This design was run with a modified .lib file in place of the original IHP SG13G2 PDK's. Gate delays, capacitances and power were changed (see the excerpt below), so these are not the results of the original IHP SG13G2. The PDK's .lef, .gds and wire RC files are unchanged.

[src/rtl/mem_arbiter.sv]
// mem_arbiter: shares one main-memory port between the I-cache and D-cache
// miss paths. It grants one requester at a time, sequences the memory
// handshake and returns a one-cycle done pulse carrying the read data.
// Saturating counters record grants and IDLE-cycle conflicts.
//
// Handshake summary:
// - Requester side: req is held high until the matching done pulse. req must
//   drop in the cycle after done; a req still high then is a new request.
//   Requester inputs are sampled only while the arbiter is IDLE.
// - Memory side: mem_req is held high with stable mem_wr/mem_addr/mem_wdata
//   until a single-cycle mem_ready arrives. mem_rdata is valid with
//   mem_ready. mem_ready outside BUSY is ignored.
module mem_arbiter #(
  parameter int AW      = 16,
  parameter int DW      = 16,
  parameter int TIMEOUT = 64,
  parameter int CW      = 16
) (
  input  logic          clk,
  input  logic          rst,
  input  logic          i_req,
  input  logic [AW-1:0] i_addr,
  output logic          i_done,
  input  logic          d_req,
  input  logic          d_wr,
  input  logic [AW-1:0] d_addr,
  input  logic [DW-1:0] d_wdata,
  output logic          d_done,
  output logic [DW-1:0] rdata,
  output logic          mem_req,
  output logic          mem_wr,
  output logic [AW-1:0] mem_addr,
  output logic [DW-1:0] mem_wdata,
  input  logic [DW-1:0] mem_rdata,
  input  logic          mem_ready,
  output logic          busy,
  output logic          err,
  output logic [CW-1:0] i_grant_cnt,
  output logic [CW-1:0] d_grant_cnt,
  output logic [CW-1:0] conflict_cnt
);

  typedef enum logic [1:0] {
    IDLE = 2'd0,
    BUSY = 2'd1,
    DONE = 2'd2
  } state_t;

  // Owner encoding: 0 = I-cache, 1 = D-cache.
  localparam logic OWN_I = 1'b0;
  localparam logic OWN_D = 1'b1;

  // Timeout counter counts 0 .. TIMEOUT-1 inside BUSY.
  localparam int TW_RAW = $clog2(TIMEOUT + 1);
  localparam int TW     = (TW_RAW < 1) ? 1 : TW_RAW;
  localparam logic [TW-1:0] T_LAST = TW'(TIMEOUT - 1);
  localparam logic [CW-1:0] C_MAX  = {CW{1'b1}};

  state_t        state;
  logic          owner;
  logic          lastOwner;
  logic [TW-1:0] timeoutCnt;
  logic          grantD;
  logic          anyReq;
  logic          bothReq;
  logic          grantEvent;

  assign anyReq     = i_req | d_req;
  assign bothReq    = i_req & d_req;
  assign grantEvent = (state == IDLE) & anyReq;

  // Arbitration: a lone requester wins; on a tie the non-last owner wins.
  always_comb begin
    grantD = 1'b0;
    if (d_req && !i_req) begin
      grantD = 1'b1;
    end else if (bothReq) begin
      grantD = (lastOwner == OWN_I);
    end
  end

  // Main FSM with all handshake outputs registered.
  always_ff @(posedge clk or posedge rst) begin
    if (rst) begin
      state      <= IDLE;
      owner      <= OWN_I;
      lastOwner  <= OWN_I;
      timeoutCnt <= '0;
      mem_req    <= 1'b0;
      mem_wr     <= 1'b0;
      mem_addr   <= '0;
      mem_wdata  <= '0;
      i_done     <= 1'b0;
      d_done     <= 1'b0;
      rdata      <= '0;
      busy       <= 1'b0;
      err        <= 1'b0;
    end else begin
      i_done <= 1'b0;
      d_done <= 1'b0;
      case (state)
        IDLE: begin
          if (anyReq) begin
            owner      <= grantD;
            mem_req    <= 1'b1;
            mem_wr     <= grantD & d_wr;
            mem_addr   <= grantD ? d_addr : i_addr;
            mem_wdata  <= (grantD && d_wr) ? d_wdata : '0;
            timeoutCnt <= '0;
            busy       <= 1'b1;
            state      <= BUSY;
          end
        end
        BUSY: begin
          if (mem_ready) begin
            // Writes return zero data to the requester.
            rdata     <= mem_wr ? '0 : mem_rdata;
            lastOwner <= owner;
            mem_req   <= 1'b0;
            mem_wr    <= 1'b0;
            i_done    <= (owner == OWN_I);
            d_done    <= (owner == OWN_D);
            state     <= DONE;
          end else if (timeoutCnt == T_LAST) begin
            // Abort so the requester does not hang; err stays set until reset.
            err       <= 1'b1;
            rdata     <= '0;
            lastOwner <= owner;
            mem_req   <= 1'b0;
            mem_wr    <= 1'b0;
            i_done    <= (owner == OWN_I);
            d_done    <= (owner == OWN_D);
            state     <= DONE;
          end else begin
            timeoutCnt <= timeoutCnt + TW'(1);
          end
        end
        DONE: begin
          rdata <= '0;
          busy  <= 1'b0;
          state <= IDLE;
        end
        default: begin
          mem_req <= 1'b0;
          mem_wr  <= 1'b0;
          rdata   <= '0;
          busy    <= 1'b0;
          state   <= IDLE;
        end
      endcase
    end
  end

  // Saturating performance counters, updated at each IDLE grant.
  always_ff @(posedge clk or posedge rst) begin
    if (rst) begin
      i_grant_cnt  <= '0;
      d_grant_cnt  <= '0;
      conflict_cnt <= '0;
    end else if (grantEvent) begin
      if (grantD) begin
        if (d_grant_cnt != C_MAX) d_grant_cnt <= d_grant_cnt + CW'(1);
      end else begin
        if (i_grant_cnt != C_MAX) i_grant_cnt <= i_grant_cnt + CW'(1);
      end
      if (bothReq && conflict_cnt != C_MAX) begin
        conflict_cnt <= conflict_cnt + CW'(1);
      end
    end
  end

endmodule

[config.mk]
export PLATFORM = ihp-sg13g2
export DESIGN_NAME = mem_arbiter
export DESIGN_NICKNAME = d
export VERILOG_FILES = /design/src/rtl/mem_arbiter.sv
export SDC_FILE = /design/constraint.sdc
export NUM_CORES = 1
export LEC_CHECK = 0
export BUFFER_PORTS_ARGS = -buffer_cell sg13g2_buf_2
export CAP_MARGIN = 15
export CELL_PAD_IN_SITES_DETAIL_PLACEMENT = 1
export CELL_PAD_IN_SITES_GLOBAL_PLACEMENT = 2
export CORE_MARGIN = 17
export CORE_UTILIZATION = 37
export DETAILED_ROUTE_END_ITERATION = 7
export LIB_FILES = /design/modified/sg13g2_stdcell_typ_1p20V_25C.lib
export PLACE_DENSITY = 0.91
export SYNTH_ARGS = -nofsm -noshare
export SYNTH_HDL_FRONTEND = slang
export SYNTH_SLANG_ARGS = --single-unit
[constraint.sdc]
create_clock -name clk -period 4.5 [get_ports clk]
set_input_delay 0.45 -clock clk [delete_from_list [all_inputs] [get_ports clk]]
set_output_delay 0.45 -clock clk [all_outputs]
set_load 0.01 [all_outputs]
[ihp-sg13g2_excerpts/config.mk]
# Excerpt of ihp-sg13g2/config.mk
# A value set with ?= is a default, which the design's own settings replace.
export DONT_USE_CELLS += \
sg13g2_lgcp_1 \
sg13g2_sighold \
sg13g2_slgcp_1 \
sg13g2_dfrbp_2
export IO_PLACER_V ?= Metal2
export IO_PLACER_H ?= Metal3
export CORE_MARGIN ?= 17.5
export PLACE_DENSITY ?= 0.65
export MIN_ROUTING_LAYER    ?= Metal2
export MAX_ROUTING_LAYER    ?= Metal5
[ihp-sg13g2_excerpts/tech.lef]
# Excerpt of ihp-sg13g2/lef/sg13g2_tech.lef
LAYER Metal1
  TYPE ROUTING ;
  DIRECTION HORIZONTAL ;
  PITCH 0.42 ;
  WIDTH 0.16 ;
END Metal1
LAYER Metal2
  TYPE ROUTING ;
  DIRECTION VERTICAL ;
  PITCH 0.48 ;
  WIDTH 0.20 ;
END Metal2
LAYER Metal3
  TYPE ROUTING ;
  DIRECTION HORIZONTAL ;
  PITCH 0.42 ;
  WIDTH 0.20 ;
END Metal3
LAYER Metal4
  TYPE ROUTING ;
  DIRECTION VERTICAL ;
  PITCH 0.48 ;
  WIDTH 0.20 ;
END Metal4
LAYER Metal5
  TYPE ROUTING ;
  DIRECTION HORIZONTAL ;
  PITCH 0.42 ;
  WIDTH 0.20 ;
END Metal5
# Excerpt of ihp-sg13g2/lef/sg13g2_stdcell.lef
SITE CoreSite
  CLASS CORE ;
  SIZE 0.48 BY 3.78 ;
END CoreSite
[ihp-sg13g2_excerpts/setRC.tcl]
# Excerpt of ihp-sg13g2/setRC.tcl
# kohm/um and pF/um, for estimates until the routed wires are extracted.
set_layer_rc -layer Metal2 -resistance 2.53519E-03 -capacitance 1.69121E-04
set_layer_rc -layer Metal3 -resistance 1.54329E-03 -capacitance 1.82832E-04
set_layer_rc -layer Metal4 -resistance 6.31424E-04 -capacitance 1.66454E-04
set_layer_rc -layer Metal5 -resistance 6.84051E-04 -capacitance 8.57431E-05
set_wire_rc -signal -resistance 2.07259E-03 -capacitance 1.73072E-04
set_wire_rc -clock -resistance 2.48603E-03 -capacitance 1.44812E-04
[ihp-sg13g2_excerpts/modified/cells.lib]
/* modified .lib: these are not the original PDK's values */
/* An excerpt, not the whole library; the values are the modified ones that the flow read. Cells:
   for some kinds of gate, the type with the most total area after synthesis of the first run. Some
   cells of the worst setup path after synthesis of the first run are included. Some of that path's
   arcs have their delay table, with only the index points near the path's slews and loads. Of an
   arc's conditions, only those that set its delay on the path are kept. Further tables are
   examples, with their first few index points only. Other cells, attributes and tables are omitted.
   */
/* /design/modified/sg13g2_stdcell_typ_1p20V_25C.lib (modified) */
library (sg13g2_stdcell_typ_1p20V_25C) {
  delay_model : table_lookup;
  capacitive_load_unit (1,pf);
  leakage_power_unit : "1pW";
  time_unit : "1ns";
  voltage_unit : "1V";
  input_threshold_pct_fall : 50;
  input_threshold_pct_rise : 50;
  nom_voltage : 1.2;
  output_threshold_pct_fall : 50;
  output_threshold_pct_rise : 50;
  slew_lower_threshold_pct_fall : 20;
  slew_lower_threshold_pct_rise : 20;
  slew_upper_threshold_pct_fall : 80;
  slew_upper_threshold_pct_rise : 80;
  power_lut_template (POWER_7x7ds1) {
    variable_1 : input_transition_time;
    variable_2 : total_output_net_capacitance;
  }
  lu_table_template (TIMING_DELAY_7x7ds1) {
    variable_1 : input_net_transition;
    variable_2 : total_output_net_capacitance;
  }
  power_lut_template (passive_POWER_7x1ds1) {
    variable_1 : input_transition_time;
  }
  cell (sg13g2_a21o_1) {
    area : 12.7008;
    cell_leakage_power : 104.475;
    pin (X) {
      direction : "output";
      function : "((A1*A2)+B1)";
      timing () {
        related_pin : "A1";
        timing_sense : positive_unate;
        timing_type : combinational;
        cell_rise (TIMING_DELAY_7x7ds1) {
          index_1 ("0.0186, 0.0966, 0.174");
          index_2 ("0.001, 0.0234");
          values ( \
            "0.0920763, 0.172664", \
            "0.132973, 0.213703", \
            "0.161956, 0.243967" \
          );
        }
      }
    }
    pin (A1) {
      direction : "input";
      capacitance : 0.00385896;
    }
    pin (A2) {
      direction : "input";
      capacitance : 0.00398642;
    }
    pin (B1) {
      direction : "input";
      capacitance : 0.00373691;
    }
  }
  cell (sg13g2_and2_1) {
    area : 9.072;
    cell_leakage_power : 86.6943;
    pin (X) {
      direction : "output";
      function : "(A*B)";
      timing () {
        related_pin : "B";
        timing_sense : positive_unate;
        timing_type : combinational;
        cell_rise (TIMING_DELAY_7x7ds1) {
          index_1 ("0.0186, 0.0966");
          index_2 ("0.001, 0.0234");
          values ( \
            "0.0744076, 0.146692", \
            "0.106871, 0.179985" \
          );
        }
      }
    }
    pin (A) {
      direction : "input";
      capacitance : 0.00363586;
    }
    pin (B) {
      direction : "input";
      capacitance : 0.00362665;
    }
  }
  cell (sg13g2_buf_2) {
    area : 9.072;
    cell_leakage_power : 125.266;
    pin (X) {
      direction : "output";
      function : "A";
      timing () {
        related_pin : "A";
        timing_sense : positive_unate;
        timing_type : combinational;
        cell_rise (TIMING_DELAY_7x7ds1) {
          index_1 ("0.0186, 0.0966, 0.174");
          index_2 ("0.001, 0.0468, 0.078");
          values ( \
            "0.044294, 0.0996996, 0.134274", \
            "0.0738716, 0.130131, 0.164668", \
            "0.0930091, 0.150439, 0.185028" \
          );
        }
      }
    }
    pin (A) {
      direction : "input";
      capacitance : 0.00356219;
    }
  }
  cell (sg13g2_dfrbpq_1) {
    area : 48.9888;
    cell_leakage_power : 331.835;
    pin (Q) {
      direction : "output";
      function : "IQ";
      timing () {
        related_pin : "CLK";
        timing_sense : non_unate;
        timing_type : rising_edge;
        cell_rise (TIMING_DELAY_7x7ds1) {
          index_1 ("0.0186, 0.0966");
          index_2 ("0.001, 0.0234");
          values ( \
            "0.225089, 0.319041", \
            "0.279192, 0.373971" \
          );
        }
      }
    }
    pin (CLK) {
      direction : "input";
      capacitance : 0.00285277;
      internal_power () {
        rise_power (passive_POWER_7x1ds1) {
          index_1 ("0.0186, 0.0966");
          values ( \
            "0.00850604, 0.00820859" \
          );
        }
      }
    }
    pin (D) {
      direction : "input";
      capacitance : 0.00146221;
    }
    pin (RESET_B) {
      direction : "input";
      capacitance : 0.00523926;
    }
    ff (IQ,IQN) {
      clear : "RESET_B'";
      clocked_on : "CLK";
      next_state : "D";
    }
  }
  cell (sg13g2_inv_1) {
    area : 5.4432;
    cell_leakage_power : 45.9923;
    pin (Y) {
      direction : "output";
      function : "!(A)";
      timing () {
        related_pin : "A";
        timing_sense : negative_unate;
        timing_type : combinational;
        cell_rise (TIMING_DELAY_7x7ds1) {
          index_1 ("0.0186, 0.0966");
          index_2 ("0.001, 0.0234");
          values ( \
            "0.0178913, 0.0738603", \
            "0.0346551, 0.11082" \
          );
        }
      }
    }
    pin (A) {
      direction : "input";
      capacitance : 0.00295347;
    }
  }
  cell (sg13g2_mux2_1) {
    area : 18.144;
    cell_leakage_power : 300.534;
    pin (X) {
      direction : "output";
      function : "(!S*A0)+(S*A1)";
      timing () {
        related_pin : "A1";
        timing_sense : positive_unate;
        timing_type : combinational;
        cell_fall (TIMING_DELAY_7x7ds1) {
          index_1 ("0.0186, 0.0966");
          index_2 ("0.001, 0.0234, 0.039");
          values ( \
            "0.117362, 0.207839, 0.253235", \
            "0.155697, 0.247369, 0.293" \
          );
        }
      }
      timing () {
        related_pin : "S";
        timing_sense : negative_unate;
        timing_type : combinational;
        when : "(A0 * !A1)";
        cell_fall (TIMING_DELAY_7x7ds1) {
          index_1 ("0.0966, 0.174");
          index_2 ("0.001, 0.0234, 0.039");
          values ( \
            "0.20811, 0.287976, 0.331838", \
            "0.233852, 0.313575, 0.357617" \
          );
        }
      }
      internal_power () {
        related_pin : "S";
        rise_power (POWER_7x7ds1) {
          index_1 ("0.0186, 0.0966");
          index_2 ("0.001, 0.0234");
          values ( \
            "0.00698911, 0.00728217", \
            "0.00691878, 0.00719698" \
          );
        }
      }
    }
    pin (A0) {
      direction : "input";
      capacitance : 0.00339227;
    }
    pin (A1) {
      direction : "input";
      capacitance : 0.00351922;
    }
    pin (S) {
      direction : "input";
      capacitance : 0.00616138;
    }
  }
  cell (sg13g2_nand2_1) {
    area : 7.2576;
    pin (Y) {
      direction : "output";
      function : "!(A*B)";
      timing () {
        related_pin : "B";
        timing_sense : negative_unate;
        timing_type : combinational;
        cell_rise (TIMING_DELAY_7x7ds1) {
          index_1 ("0.0186, 0.0966");
          index_2 ("0.001, 0.0234, 0.039");
          values ( \
            "0.0198593, 0.0676777, 0.100152", \
            "0.0391775, 0.100105, 0.13351" \
          );
        }
      }
    }
    pin (A) {
      direction : "input";
      capacitance : 0.00349198;
    }
    pin (B) {
      direction : "input";
      capacitance : 0.00360353;
    }
  }
  cell (sg13g2_nand3_1) {
    area : 9.072;
    cell_leakage_power : 79.3382;
    pin (Y) {
      direction : "output";
      function : "!(A*B*C)";
    }
    pin (A) {
      direction : "input";
      capacitance : 0.00348452;
    }
    pin (B) {
      direction : "input";
      capacitance : 0.00364148;
    }
    pin (C) {
      direction : "input";
      capacitance : 0.0036048;
    }
  }
  cell (sg13g2_nor2_1) {
    area : 7.2576;
    cell_leakage_power : 58.8757;
    pin (Y) {
      direction : "output";
      function : "!(A+B)";
      timing () {
        related_pin : "A";
        timing_sense : negative_unate;
        timing_type : combinational;
        cell_rise (TIMING_DELAY_7x7ds1) {
          index_1 ("0.0186, 0.0966");
          index_2 ("0.001, 0.0234, 0.039");
          values ( \
            "0.0335583, 0.138334, 0.210157", \
            "0.0524885, 0.163232, 0.235297" \
          );
        }
      }
    }
    pin (A) {
      direction : "input";
      capacitance : 0.00301027;
    }
    pin (B) {
      direction : "input";
      capacitance : 0.00288987;
    }
  }
  cell (sg13g2_o21ai_1) {
    area : 9.072;
    cell_leakage_power : 131.706;
    pin (Y) {
      direction : "output";
      function : "!((A1+A2)*B1)";
      timing () {
        related_pin : "A1";
        timing_sense : negative_unate;
        timing_type : combinational;
        cell_rise (TIMING_DELAY_7x7ds1) {
          index_1 ("0.0186, 0.0966");
          index_2 ("0.001, 0.0234");
          values ( \
            "0.0528048, 0.176665", \
            "0.0753252, 0.202265" \
          );
        }
      }
    }
    pin (A1) {
      direction : "input";
      capacitance : 0.00357384;
    }
    pin (A2) {
      direction : "input";
      capacitance : 0.00354104;
    }
    pin (B1) {
      direction : "input";
      capacitance : 0.00340221;
    }
  }
  cell (sg13g2_or2_1) {
    area : 9.072;
    cell_leakage_power : 106.852;
    pin (X) {
      direction : "output";
      function : "(A+B)";
      timing () {
        related_pin : "A";
        timing_sense : positive_unate;
        timing_type : combinational;
        cell_rise (TIMING_DELAY_7x7ds1) {
          index_1 ("0.0186, 0.0966");
          index_2 ("0.001, 0.0234");
          values ( \
            "0.0569304, 0.123564", \
            "0.0944657, 0.161628" \
          );
        }
      }
    }
    pin (A) {
      direction : "input";
      capacitance : 0.00338219;
    }
    pin (B) {
      direction : "input";
      capacitance : 0.00314705;
    }
  }
  cell (sg13g2_xnor2_1) {
    area : 14.5152;
    cell_leakage_power : 146.075;
    pin (Y) {
      direction : "output";
      function : "!(A^B)";
      timing () {
        related_pin : "A";
        timing_sense : non_unate;
        timing_type : combinational;
        cell_rise (TIMING_DELAY_7x7ds1) {
          index_1 ("0.0186, 0.0966, 0.174");
          index_2 ("0.001, 0.0234");
          values ( \
            "0.0609236, 0.208785", \
            "0.0917703, 0.244813", \
            "0.110933, 0.275931" \
          );
        }
      }
      internal_power () {
        related_pin : "B";
        rise_power (POWER_7x7ds1) {
          index_1 ("0.0186, 0.0966, 0.174");
          index_2 ("0.001, 0.0234, 0.039");
          values ( \
            "0.00835239, 0.00831768, 0.00812819", \
            "0.00799834, 0.00816388, 0.00812365", \
            "0.0080042, 0.00817851, 0.00812077" \
          );
        }
      }
    }
    pin (A) {
      direction : "input";
      capacitance : 0.00697102;
    }
    pin (B) {
      direction : "input";
      capacitance : 0.0063095;
    }
  }
}
The following results are with the modified .lib, not the original.
[Yosys cells after proc, flatten, opt, wreduce, memory -nomap -nowiden]
Cells that the tools add are included.
Cells by class
  div/mod/pow operators: 0
  shift operators: 0
  bitwise operators: 11
  multiply operators: 0
  mux-type cells: 31
  equal/unequal tests: 10
  magnitude comparators: 0
  reduce and logical (&&, ||, !) cells: 18
  add/subtract/negate cells: 4
Operator list (number)
  two-way mux 16 bit: 5
  adder 16 x 1 -> 16 bit, second input constant: 3
  inequality test 16 bit, second input constant: 3
  case mux 16 bit (2 select lines): 1
  two-way mux 7 bit: 3
  two-way mux 1 bit: 14
  case mux 7 bit (2 select lines): 1
  AND reduction 2 bit: 6
  AND reduction 3 bit: 4
  adder 7 x 1 -> 7 bit, second input constant: 1
  equality test 7 x 6 -> 1 bit, second input constant: 1
  NOT 1 bit: 7
  two-way mux 2 bit: 3
  inequality test 2 bit, second input constant: 3
  case mux 1 bit (3 select lines): 2
  case mux 2 bit (2 select lines): 1
  AND reduction 4 bit: 1
  nonzero test 2 bit: 2
  bitwise AND 1 bit: 3
  logical AND 1 bit: 3
  inequality test 3 bit, second input constant: 1
  equality test 2 x 1 -> 1 bit, second input constant: 1
  equality test 2 bit, second input constant: 1
  zero test 2 bit: 1
  other kinds (3): 3
Word-level totals
  memories: 0
  output and inout port bits: 102
  memory bits (writable): 0
  logic and storage cells: 90
  bits in latches: 0
  register bits: 113
  ROM bits: 0
  bits of input ports: 70

[Depth between registers and ports, before layout]
Gate-level depths: netlist of the first run.
  depth in word-level cells: 6
  depth in mapped cells: 9
  depth with buffers taken out: 5

[Worst setup path before layout of the first run]
OpenSTA, ideal clock, no wires.
  kind: input port to flip-flop
  start: input i_req
  end: register mem_addr[0]
  stages: 6
  slack: 3.165 ns
  setup time: 0.179 ns
  arrival time: 1.155 ns
  cell sequence: nand2_1 and2_1 buf_2 buf_2 mux2_1 mux2_1
Between the ends
  word-level cells in the longest chain between the ends: 4
RTL lines
  start: declaration: line 21  | input logic i_req,
  bitwise AND 1 bit or zero test 1 bit (tied branches): line 69, 75
  two-way mux 1 bit or logical AND 1 bit (tied branches): line 77, 75
  two-way mux 1 bit: line 75  | if (d_req && !i_req) begin
  two-way mux 16 bit: line 107  | mem_addr <= grantD ? d_addr : i_addr;
  end signal: assignment: line 107
  end: declaration: line 32  | output logic [AW-1:0] mem_addr,
Parallel ways exist; a longest one is shown, timed or not.
A chain may end at the register's enable or synchronous reset.

[Worst setup path in the final report of the first run]
  start: register state[0]
  end: register mem_addr[4]
Between the ends
  word-level cells in the longest chain between the ends: 2
RTL lines
  start: declaration: line 59  | state_t state;
  start signal: assignment: line 85  | state <= IDLE;
  start signal: assignment: line 111  | state <= BUSY;
  start signal: assignment: line 123  | state <= DONE;
  zero test 2 bit: line 101  | case (state)
  AND reduction 2 bit (no source line)
Every way passes these cells.

[The excerpt's cells in the synthesized netlist of the first run]
Instances and area
  dfrbpq_1: number 113, area of all instances 5535.7 µm²
  mux2_1: number 42, area of all instances 762.0 µm²
  xnor2_1: number 21, area of all instances 304.8 µm²
  a21o_1: number 19, area of all instances 241.3 µm²
  and2_1: number 23, area of all instances 208.7 µm²
  nand3_1: number 22, area of all instances 199.6 µm²
  inv_1: number 35, area of all instances 190.5 µm²
  nand2_1: number 26, area of all instances 188.7 µm²
  nor2_1: number 24, area of all instances 174.2 µm²
  o21ai_1: number 12, area of all instances 108.9 µm²
  buf_2: number 8, area of all instances 72.6 µm²
  or2_1: number 4, area of all instances 36.3 µm²
  other types (18): number 111, area of all instances 1238.6 µm²
  total: number 460, area of all instances 9261.9 µm²

[Cell delays on the worst setup path before layout of the first run]
OpenSTA, ideal clock, no wires.
Launch
  kind: input port to flip-flop
  arrival at the input port: 0.4500 ns
Arc by arc
  nand2_1: arc B->Y, edge in and out fall->rise, input slew 0.0000 ns, fanout 2, output load 0.0074 pF, arc delay 0.0281 ns, arrival at the output 0.4781 ns
  and2_1: arc B->X, edge in and out rise->rise, input slew 0.0352 ns, fanout 1, output load 0.0036 pF, arc delay 0.0898 ns, arrival at the output 0.5680 ns
  buf_2: arc A->X, edge in and out rise->rise, input slew 0.0307 ns, fanout 7, output load 0.0409 pF, arc delay 0.0973 ns, arrival at the output 0.6652 ns
  buf_2: arc A->X, edge in and out rise->rise, input slew 0.0733 ns, fanout 10, output load 0.0622 pF, arc delay 0.1381 ns, arrival at the output 0.8033 ns
  mux2_1: arc S->X, edge in and out rise->fall, input slew 0.1069 ns, fanout 1, output load 0.0035 pF, arc delay 0.2203 ns, arrival at the output 1.0237 ns
  mux2_1: arc A1->X, edge in and out fall->fall, input slew 0.0437 ns, fanout 1, output load 0.0015 pF, arc delay 0.1316 ns, arrival at the output 1.1553 ns
End of the path
  arrival time: 1.1553 ns
  required time: 4.3208 ns
  slack: 3.1655 ns

The following results are with the modified .lib, not the original.
==> results.txt, run 1 <==
----------------------------------------------------
[Outcome]
  Status ... complete, but fails checks
  Violated checks ... max-fanout violations

[Pwr]
  Total design power ... between 3 and 4 mW
  Power Density ... 299.2 nW/um2
  IR drop worst, VDD ... 11.23 mV
  Static Leak ... just over 500 nW

[Die]
  Core area ... 24,470 um2
  Number of tap instances ... 0
  Starting density of the core ... 0.3785
  Horizontal extent of the die ... 192.2 um
  Core Rows ... 41
  Die Y ... ~190 um
  Ports placed on the boundary ... 172
  Area of the die ... about 37,000 um2

[Drt]
  Sum of Metal4 wire segment lengths after detailed routing ... 107 um
  Detail Route Metal3 WL ... 8503 um
  Total detailed-routing wirelength ... 20,640 um
  1st-pass router iterations ... 4
  Count of routing violations after the opening detailed-route iteration ... roughly 180
  Mean number of vias per cell ... 5.699
  Post-DR wirelength/cell ... 29.15 um
  Routed Metal2 length ... approximately 12,000 um
  DRC violation count after routing ... 0
  Via Count ... 4,035
  Number of nets with antenna violations after routing ... 0

[Synth]
  Leading post-synthesis cells by cell area ... dfrbpq_1 (60%), mux2_1 (8.2%), xnor2_1 (3.3%), a21o_1 (2.6%), and2_1 (2.3%)
  Top-area cell type share of the netlist area ... 0.5977
  Commonest cells post-synth ... dfrbpq_1 (113), mux2_1 (42), inv_1 (35)
  Flip-flop cell with the highest count after synthesis ... dfrbpq_1
  Average cell area after synthesis ... 20.14 um2
  Number of distinct library cells after synthesis ... 30
  Post-Synthesis Net Count ... 530
  Number of standard cells after synthesis ... 460
  Yosys warnings ... 1
  Netlist area before placement ... 9263 um2
  Register area share after synthesis ... 0.5977
  Cell with the most instances after synthesis ... dfrbpq_1
  Dominant cell type by area after synthesis ... dfrbpq_1
  FF+latch count, synth ... 113

[Clocking]
  Clock-pin slew on the worst setup and hold paths ... 20 ps
  Clock latency on the worst-skew pair ... around 320 ps
  CTS Root Cell ... buf_8
  Hold buffer count at cts ... 0
  Post-CTS Setup Repair Bufs ... 0
  Number of buffers created by CTS ... between 40 and 50
  Post-CTS Resized ... 0
  Clock Sinks ... between 100 and 150
  Maximum count of clock buffers along a single path ... 3
  Clock tree from TritonCTS ... done
  Number of H-tree levels ... 5

[Global routing]
  Initial antenna violation count ... 0
  Total congestion overflow ... 0
  Global-route track usage on Metal3 ... 0.1146
  Global routing Metal2 resource utilization ... 0.1951
  First-pass GRT wire length ... 31,870 um
  Number of global-route vias before repair ... 4,500
  Combined global-route utilization of all metal layers ... 0.07531
  Peak-usage layer in the global routing report ... Metal2
  Global-route Metal4 utilization ... 0
  Maximum number of pins on one net before global-route repair ... 17

[Min path]
  Kind of path behind the tightest hold check ... input pin to flop
  Cells on Worst Hold Path ... 3
  Endpoint of the worst hold path ... mem_wdata[6]$_DFFE_PP0P_
  Worst hold start ... d_wdata[6]

[Place]
  Cell area after placement ... 10,840 um2
  Placer Congestion ... 0.5762
  Buffers added on ports ... 171
  # placed instances ... 644
  Half-perimeter wire length after placement ... 16,090 um
  Place WS ... ~2800 ps

[Worst setup path]
  Startpoint-to-endpoint class of the critical path ... flop to flop
  Arrival @ worst endpoint ... 1840 ps
  Kind of start point of the critical path ... flop
  Maximum fanout encountered on the critical timing path ... 8
  CP endpoint kind ... flop
  Top cell by count, worst path ... buf_1
  Setup slack, reg-to-reg ... between 2000 and 3000 ps
  R2R Path Start ... state[0]$_DFFE_PP0P_
  Delay of the slowest cell on the worst path ... 360 ps
  Library cell contributing the largest single delay on the critical path ... dfrbpq_1
  Sequence of cells on the critical path ... nor2_2, nor2b_1, buf_1, buf_1, buf_1, mux2_1
  Required arrival time at the worst endpoint ... between 4000 and 5000 ps
  Reg2reg path depth ... 6
  Endpoint of the worst register-to-register path ... mem_addr[4]$_DFFE_PP0P_

[Timing]
  RSZ-0062 raised after global routing ... false
  Slew Limit Headroom ... 0.8815
  Endpoints failing hold ... 0
  Slew of the pin with the lowest slew margin ... 297.0 ps
  Sum Neg Setup Slack ... 0 ps
  Post-Route Skew ... 5.167 ps
  Number of max-slew violations in the final report ... 0
  Final period utilization ... 0.3778
  Fmax ... slightly below 600 MHz
  Post-route setup slack ... 2800 ps
  Pins over their fanout limit ... 1
  Post-layout min period ... between 1500 and 2000 ps
  Post-route worst hold slack ... 323.7 ps
  Final setup violation count ... 0

[Final layout]
  Number of nets at the end of the flow ... 765
  Fraction of final layout cells with drive strength greater than 1 ... 0.3220
  Fill count ... approximately 1,600
  Area used by multi-input combinational logic ... around 3300 um2
  Utilization after layout ... 0.5077
  Post-route design area ... 12,430 um2
  Fin cells ... 708
  Signed area change from the synthesized netlist to the final layout ... 34.14%
  Register area ... about 5500 um2
  Diode insertion count for antenna repair ... 0

[Flow run]
  Maxcap violations ... 0

----------------------------------------------------
-- layout by cell type, fill, tap and decap left out --
cell      Yosys  layout
buf_2         8     171
dfrbpq_1    113     113
inv_1        35      50
mux2_1       42      42
buf_8         2      33
buf_1         4      30
nand2_1      26      26
nor2_1       24      24
and2_1       23      23
nand3_1      22      22
xnor2_1      21      21
a21o_1       19      19
a22oi_1      17      17
buf_16        0      16
nor3_1       14      14
nand4_1      14      14
a21oi_1      13      13
o21ai_1      12      12
nand2b_1     10      10
and3_1        8       8
xor2_1        7       7
or2_1         4       4
nor4_1        4       4
nor2b_1       4       4
nor3_2        3       3
nor2_2        2       2
and4_1        2       2
a21oi_2       2       2
nor4_2        1       1
nand3b_1      1       1
-- where the power goes --
group          internal, mW  switching, mW
combinational         0.297          0.362
clock                  1.06          0.473
sequential             1.36          0.168
-- state kept, by name (all words and copies together), names as in the netlist --
signal / cells
timeoutCnt: 7
state: 2
mem_wr: 1
err: 1
rdata: 16
conflict_cnt: 16
busy: 1
i_done: 1
lastOwner: 1
i_grant_cnt: 16
d_grant_cnt: 16
mem_wdata: 16
mem_addr: 16
mem_req: 1
owner: 1
d_done: 1
-- worst max-delay path by stage --
stage                         start                        end  depth (start not counted)
4_1_cts        state[1]$_DFFE_PP0P_    mem_addr[4]$_DFFE_PP0P_                          6
3_5_place_dp                    rst  mem_wdata[10]$_DFFE_PP0P_                          7
6_report       state[0]$_DFFE_PP0P_    mem_addr[4]$_DFFE_PP0P_                          6
5_1_grt        state[1]$_DFFE_PP0P_  mem_wdata[15]$_DFFE_PP0P_                          7
2_1_floorplan                   rst           busy$_DFFE_PP0P_                          1
3_3_place_gp                    rst  mem_wdata[11]$_DFFE_PP0P_                          7
-- layer usage --
layer   share of wire  vias up
Metal5              0        -
Metal4         0.0052        0
Metal3           0.41       21
Metal1              -     2161
Metal2           0.58     1853
-- final cells by class --
type / instances / share of cell area
clock buffer: 49 / 0.1211
timing repair buffer: 201 / 0.1424
multi-input combinational: 295 / 0.2691
inverter: 35 / 0.01533
sequential: 113 / 0.4455
clock inverter: 15 / 0.006571
-- critical path: cells and delay by family (launching register included) --
family	cells	cell delay [ps]
AND/OR/NAND/NOR	2	390
flip-flops	1	360
multiplexers	1	260
buffers and inverters	3	530
-- logic make-up (layout without fill, tap and decap cells) --
kind of cell	after synthesis	after routing	share of synthesized area
XOR/XNOR	28	28	0.04388
flip-flops	113	113	0.5977
AND/OR/NAND/NOR	162	162	0.1612
buffers and inverters	52	300	0.04133
multiplexers	42	42	0.08228
AO/OA/AOI/OAI	63	63	0.07359
No activity file was read; power rests on OpenSTA's default activity.
==> run 2: changes to the inputs <==
--- a/config.mk
+++ b/config.mk
@@ -10,10 +10,10 @@
 export CELL_PAD_IN_SITES_DETAIL_PLACEMENT = 1
 export CELL_PAD_IN_SITES_GLOBAL_PLACEMENT = 2
 export CORE_MARGIN = 17
-export CORE_UTILIZATION = 37
+export CORE_UTILIZATION = 31
 export DETAILED_ROUTE_END_ITERATION = 7
 export LIB_FILES = /design/modified/sg13g2_stdcell_typ_1p20V_25C.lib
-export PLACE_DENSITY = 0.91
+export PLACE_DENSITY = 0.82
 export SYNTH_ARGS = -nofsm -noshare
 export SYNTH_HDL_FRONTEND = slang
 export SYNTH_SLANG_ARGS = --single-unit
==> constraint.sdc (replaced) <==
create_clock -name clk -period 1.5 [get_ports clk]
set_input_delay 0.15 -clock clk [delete_from_list [all_inputs] [get_ports clk]]
set_output_delay 0.15 -clock clk [all_outputs]
set_load 0.01 [all_outputs]
The following results are with the modified .lib, not the original.
==> results.txt, run 2 (synthesis gave the netlist of run 1 again) <==
----------------------------------------------------
[Drt]
  Via Count ... between 4,000 and 5,000
  Count of routing violations after the opening detailed-route iteration ... 107
  DRC violation count after routing ... 0
  Post-DR wirelength/cell ... 28.21 um
  Total detailed-routing wirelength ... 20,910 um
  Mean number of vias per cell ... approximately 5.6
  1st-pass router iterations ... 4
  Number of nets with antenna violations after routing ... 0

[Die]
  Core area ... 29,310 um2
  Area of the die ... 42,790 um2
  Number of tap instances ... 0
  Core Rows ... 45
  Horizontal extent of the die ... ~210 um
  Die Y ... around 210 um
  Starting density of the core ... 0.3160
  Ports placed on the boundary ... 172

[Final layout]
  Number of nets at the end of the flow ... 798
  Commonest cells after routing, fill and taps aside ... buf_2 (175), dfrbpq_1 (113), inv_1 (49)
  Fraction of final layout cells with drive strength greater than 1 ... 0.3185
  Signed area change from the synthesized netlist to the final layout ... 38.39%
  Most frequent standard cell in the layout excluding fill and tap cells ... buf_2
  Fill count ... 1,937
  Diode insertion count for antenna repair ... 0
  Register area ... 5536 um2
  Area used by multi-input combinational logic ... 3348 um2

[Worst setup path]
  CP endpoint kind ... flop
  Kind of start point of the critical path ... flop
  Delay of the slowest cell on the worst path ... 320 ps
  Library cell contributing the largest single delay on the critical path ... dfrbpq_1
  Number of buffer and inverter stages on the critical path ... 0
  Arrival @ worst endpoint ... 1530 ps
  Cell family with the largest share of critical-path delay ... simple AND/OR/NAND/NOR gates
  Sequence of cells on the critical path ... and3_1, and3_1, a21oi_2, and3_1, xor2_1
  Required arrival time at the worst endpoint ... 1640 ps
  Startpoint-to-endpoint class of the critical path ... flop to flop
  Top cell by count, worst path ... and3_1
  Maximum fanout encountered on the critical timing path ... 6

[Global routing]
  Total congestion overflow ... 0
  Combined global-route utilization of all metal layers ... 0.06535
  First-pass GRT wire length ... roughly 32,000 um
  Number of global-route vias before repair ... 4,500
  Peak-usage layer in the global routing report ... Metal2
  Initial antenna violation count ... 0
  Global-route track usage on Metal3 ... 0.09315
  Maximum number of pins on one net before global-route repair ... 17
  Global routing Metal2 resource utilization ... 0.1774
  Global-route Metal4 utilization ... 0

[Pwr]
  Share of total power in combinational logic ... 0.187
  Clock share of power ... 0.409
  Static Leak ... 696.2 nW
  Switching pwr ... 2.995 mW
  Switching share of power ... 0.2672
  Portion of total power attributed to sequential cells ... 0.404
  Power Density ... 874.2 nW/um2
  Total design power ... about 11 mW
  Internal Power ... 8.211 mW
  IR drop worst, VDD ... 7.313 mV

[Place]
  Placer Congestion ... 0.5352
  Half-perimeter wire length after placement ... 16,240 um
  Buffers added on ports ... 171

[Clocking]
  Clock Sinks ... 113
  Maximum count of clock buffers along a single path ... 3
  Post-CTS Setup Repair Bufs ... 0
  CTS Root Cell ... buf_8
  Number of H-tree levels ... 5
  Clock-pin slew on the worst setup and hold paths ... 20 ps
  Clock tree from TritonCTS ... done
  Clock latency on the worst-skew pair ... roughly 330 ps
  Number of buffers created by CTS ... just under 50

[Timing]
  Post-Route Skew ... 31.30 ps
  Post-layout min period ... 1385 ps
  Slew Limit Headroom ... 0.8755
  Fmax ... approximately 720 MHz
  Sum Neg Setup Slack ... 0 ps
  Pins over their fanout limit ... 1
  Endpoints failing hold ... 0
  Final setup violation count ... 0
  Number of max-slew violations in the final report ... 0
  Final period utilization ... 0.9234
  Slew of the pin with the lowest slew margin ... 312.2 ps
  RSZ-0062 raised after global routing ... false

[Flow run]
  Maxcap violations ... 0

[Outcome]
  Violated checks ... max-fanout violations
  Status ... complete, but fails checks

[Min path]
  Kind of path behind the tightest hold check ... input pin to flop

----------------------------------------------------
run 2: cell types whose count changed in the layout (fill, tap and decap cells not counted):
cell           delta
nor2_1            -1
inv_1             -1
buf_2             +4
nor2_2            +1
buf_8             +2
dlygate4sd3_1    +12
inv_2             +1
buf_1            +15
run 2: area by class of cell:
class | instances | share of cell area
Clock buffer | 49 | 0.1173
Clock inverter | 15 | 0.006369
Inverter | 35 | 0.01500
Multi-Input combinational cell | 295 | 0.2611
Sequential cell | 113 | 0.4318
Timing Repair Buffer | 234 | 0.1683
run 2: final timing paths:
check                                       startpoint                            to  slack (ps)  cells after the start
min in group asynchronous                          rst  conflict_cnt[15]$_DFFE_PP0P_         210                      3
setup reg to reg           conflict_cnt[1]$_DFFE_PP0P_   conflict_cnt[4]$_DFFE_PP0P_         110                      5
hold / removal                             d_wdata[11]     mem_wdata[11]$_DFFE_PP0P_          20                      3
setup / recovery           conflict_cnt[1]$_DFFE_PP0P_   conflict_cnt[4]$_DFFE_PP0P_         110                      5
hold reg to reg                       busy$_DFFE_PP0P_              busy$_DFFE_PP0P_         370                      2
max in group asynchronous                          rst          rdata[4]$_DFFE_PP0P_         920                      4
run 2: stage by stage:
stage | hold slack, ps | util | cells | instance area (um2) | setup WS [ps]
final | 24.62 | 0.4373 | 741 | 12820 | 114.9
after global routing | 1.860 | 0.4373 | 741 | 12820 | 4.151
after CTS | 1.284 | 0.4311 | 730 | 12640 | 104.4
after detailed placement | 342.3 | 0.3764 | 665 | 11030 | 142.2
after global placement | 336.9 | 0.3764 | 665 | 11030 | 182.2
after floorplan | 281.9 | - | 460 | 9264 | 94.94
run 2: timing repair:
action	4_1_cts	5_1_grt
setup endpoints to repair	0	5
hold buffers	1	11
resized for setup	0	1
hold endpoints to repair	1	11
run 2: routing by layer:
layer	share of wire	wire, um
Metal2	0.61	12730
Metal3	0.39	8075
Metal4	0.0046	97
Metal5	0	0
run 2: power groups by stage:
stage               Sequential (mW)  Combinational (mW)  Clock [mW]
floorplan                      4.60               0.990           0
global placement               4.51                2.04           0
detailed placement             4.55                2.10           0
CTS                            4.54                2.12        4.66
global route                   4.61                2.29        4.86
finish                         4.53                2.09        4.59
run 2: worst register-to-register path, stage delays in order, from the launching register on:
cell and delay (ps):
dfrbpq_1 320, and3_1 250, and3_1 210, a21oi_2 150, and3_1 150, xor2_1 110
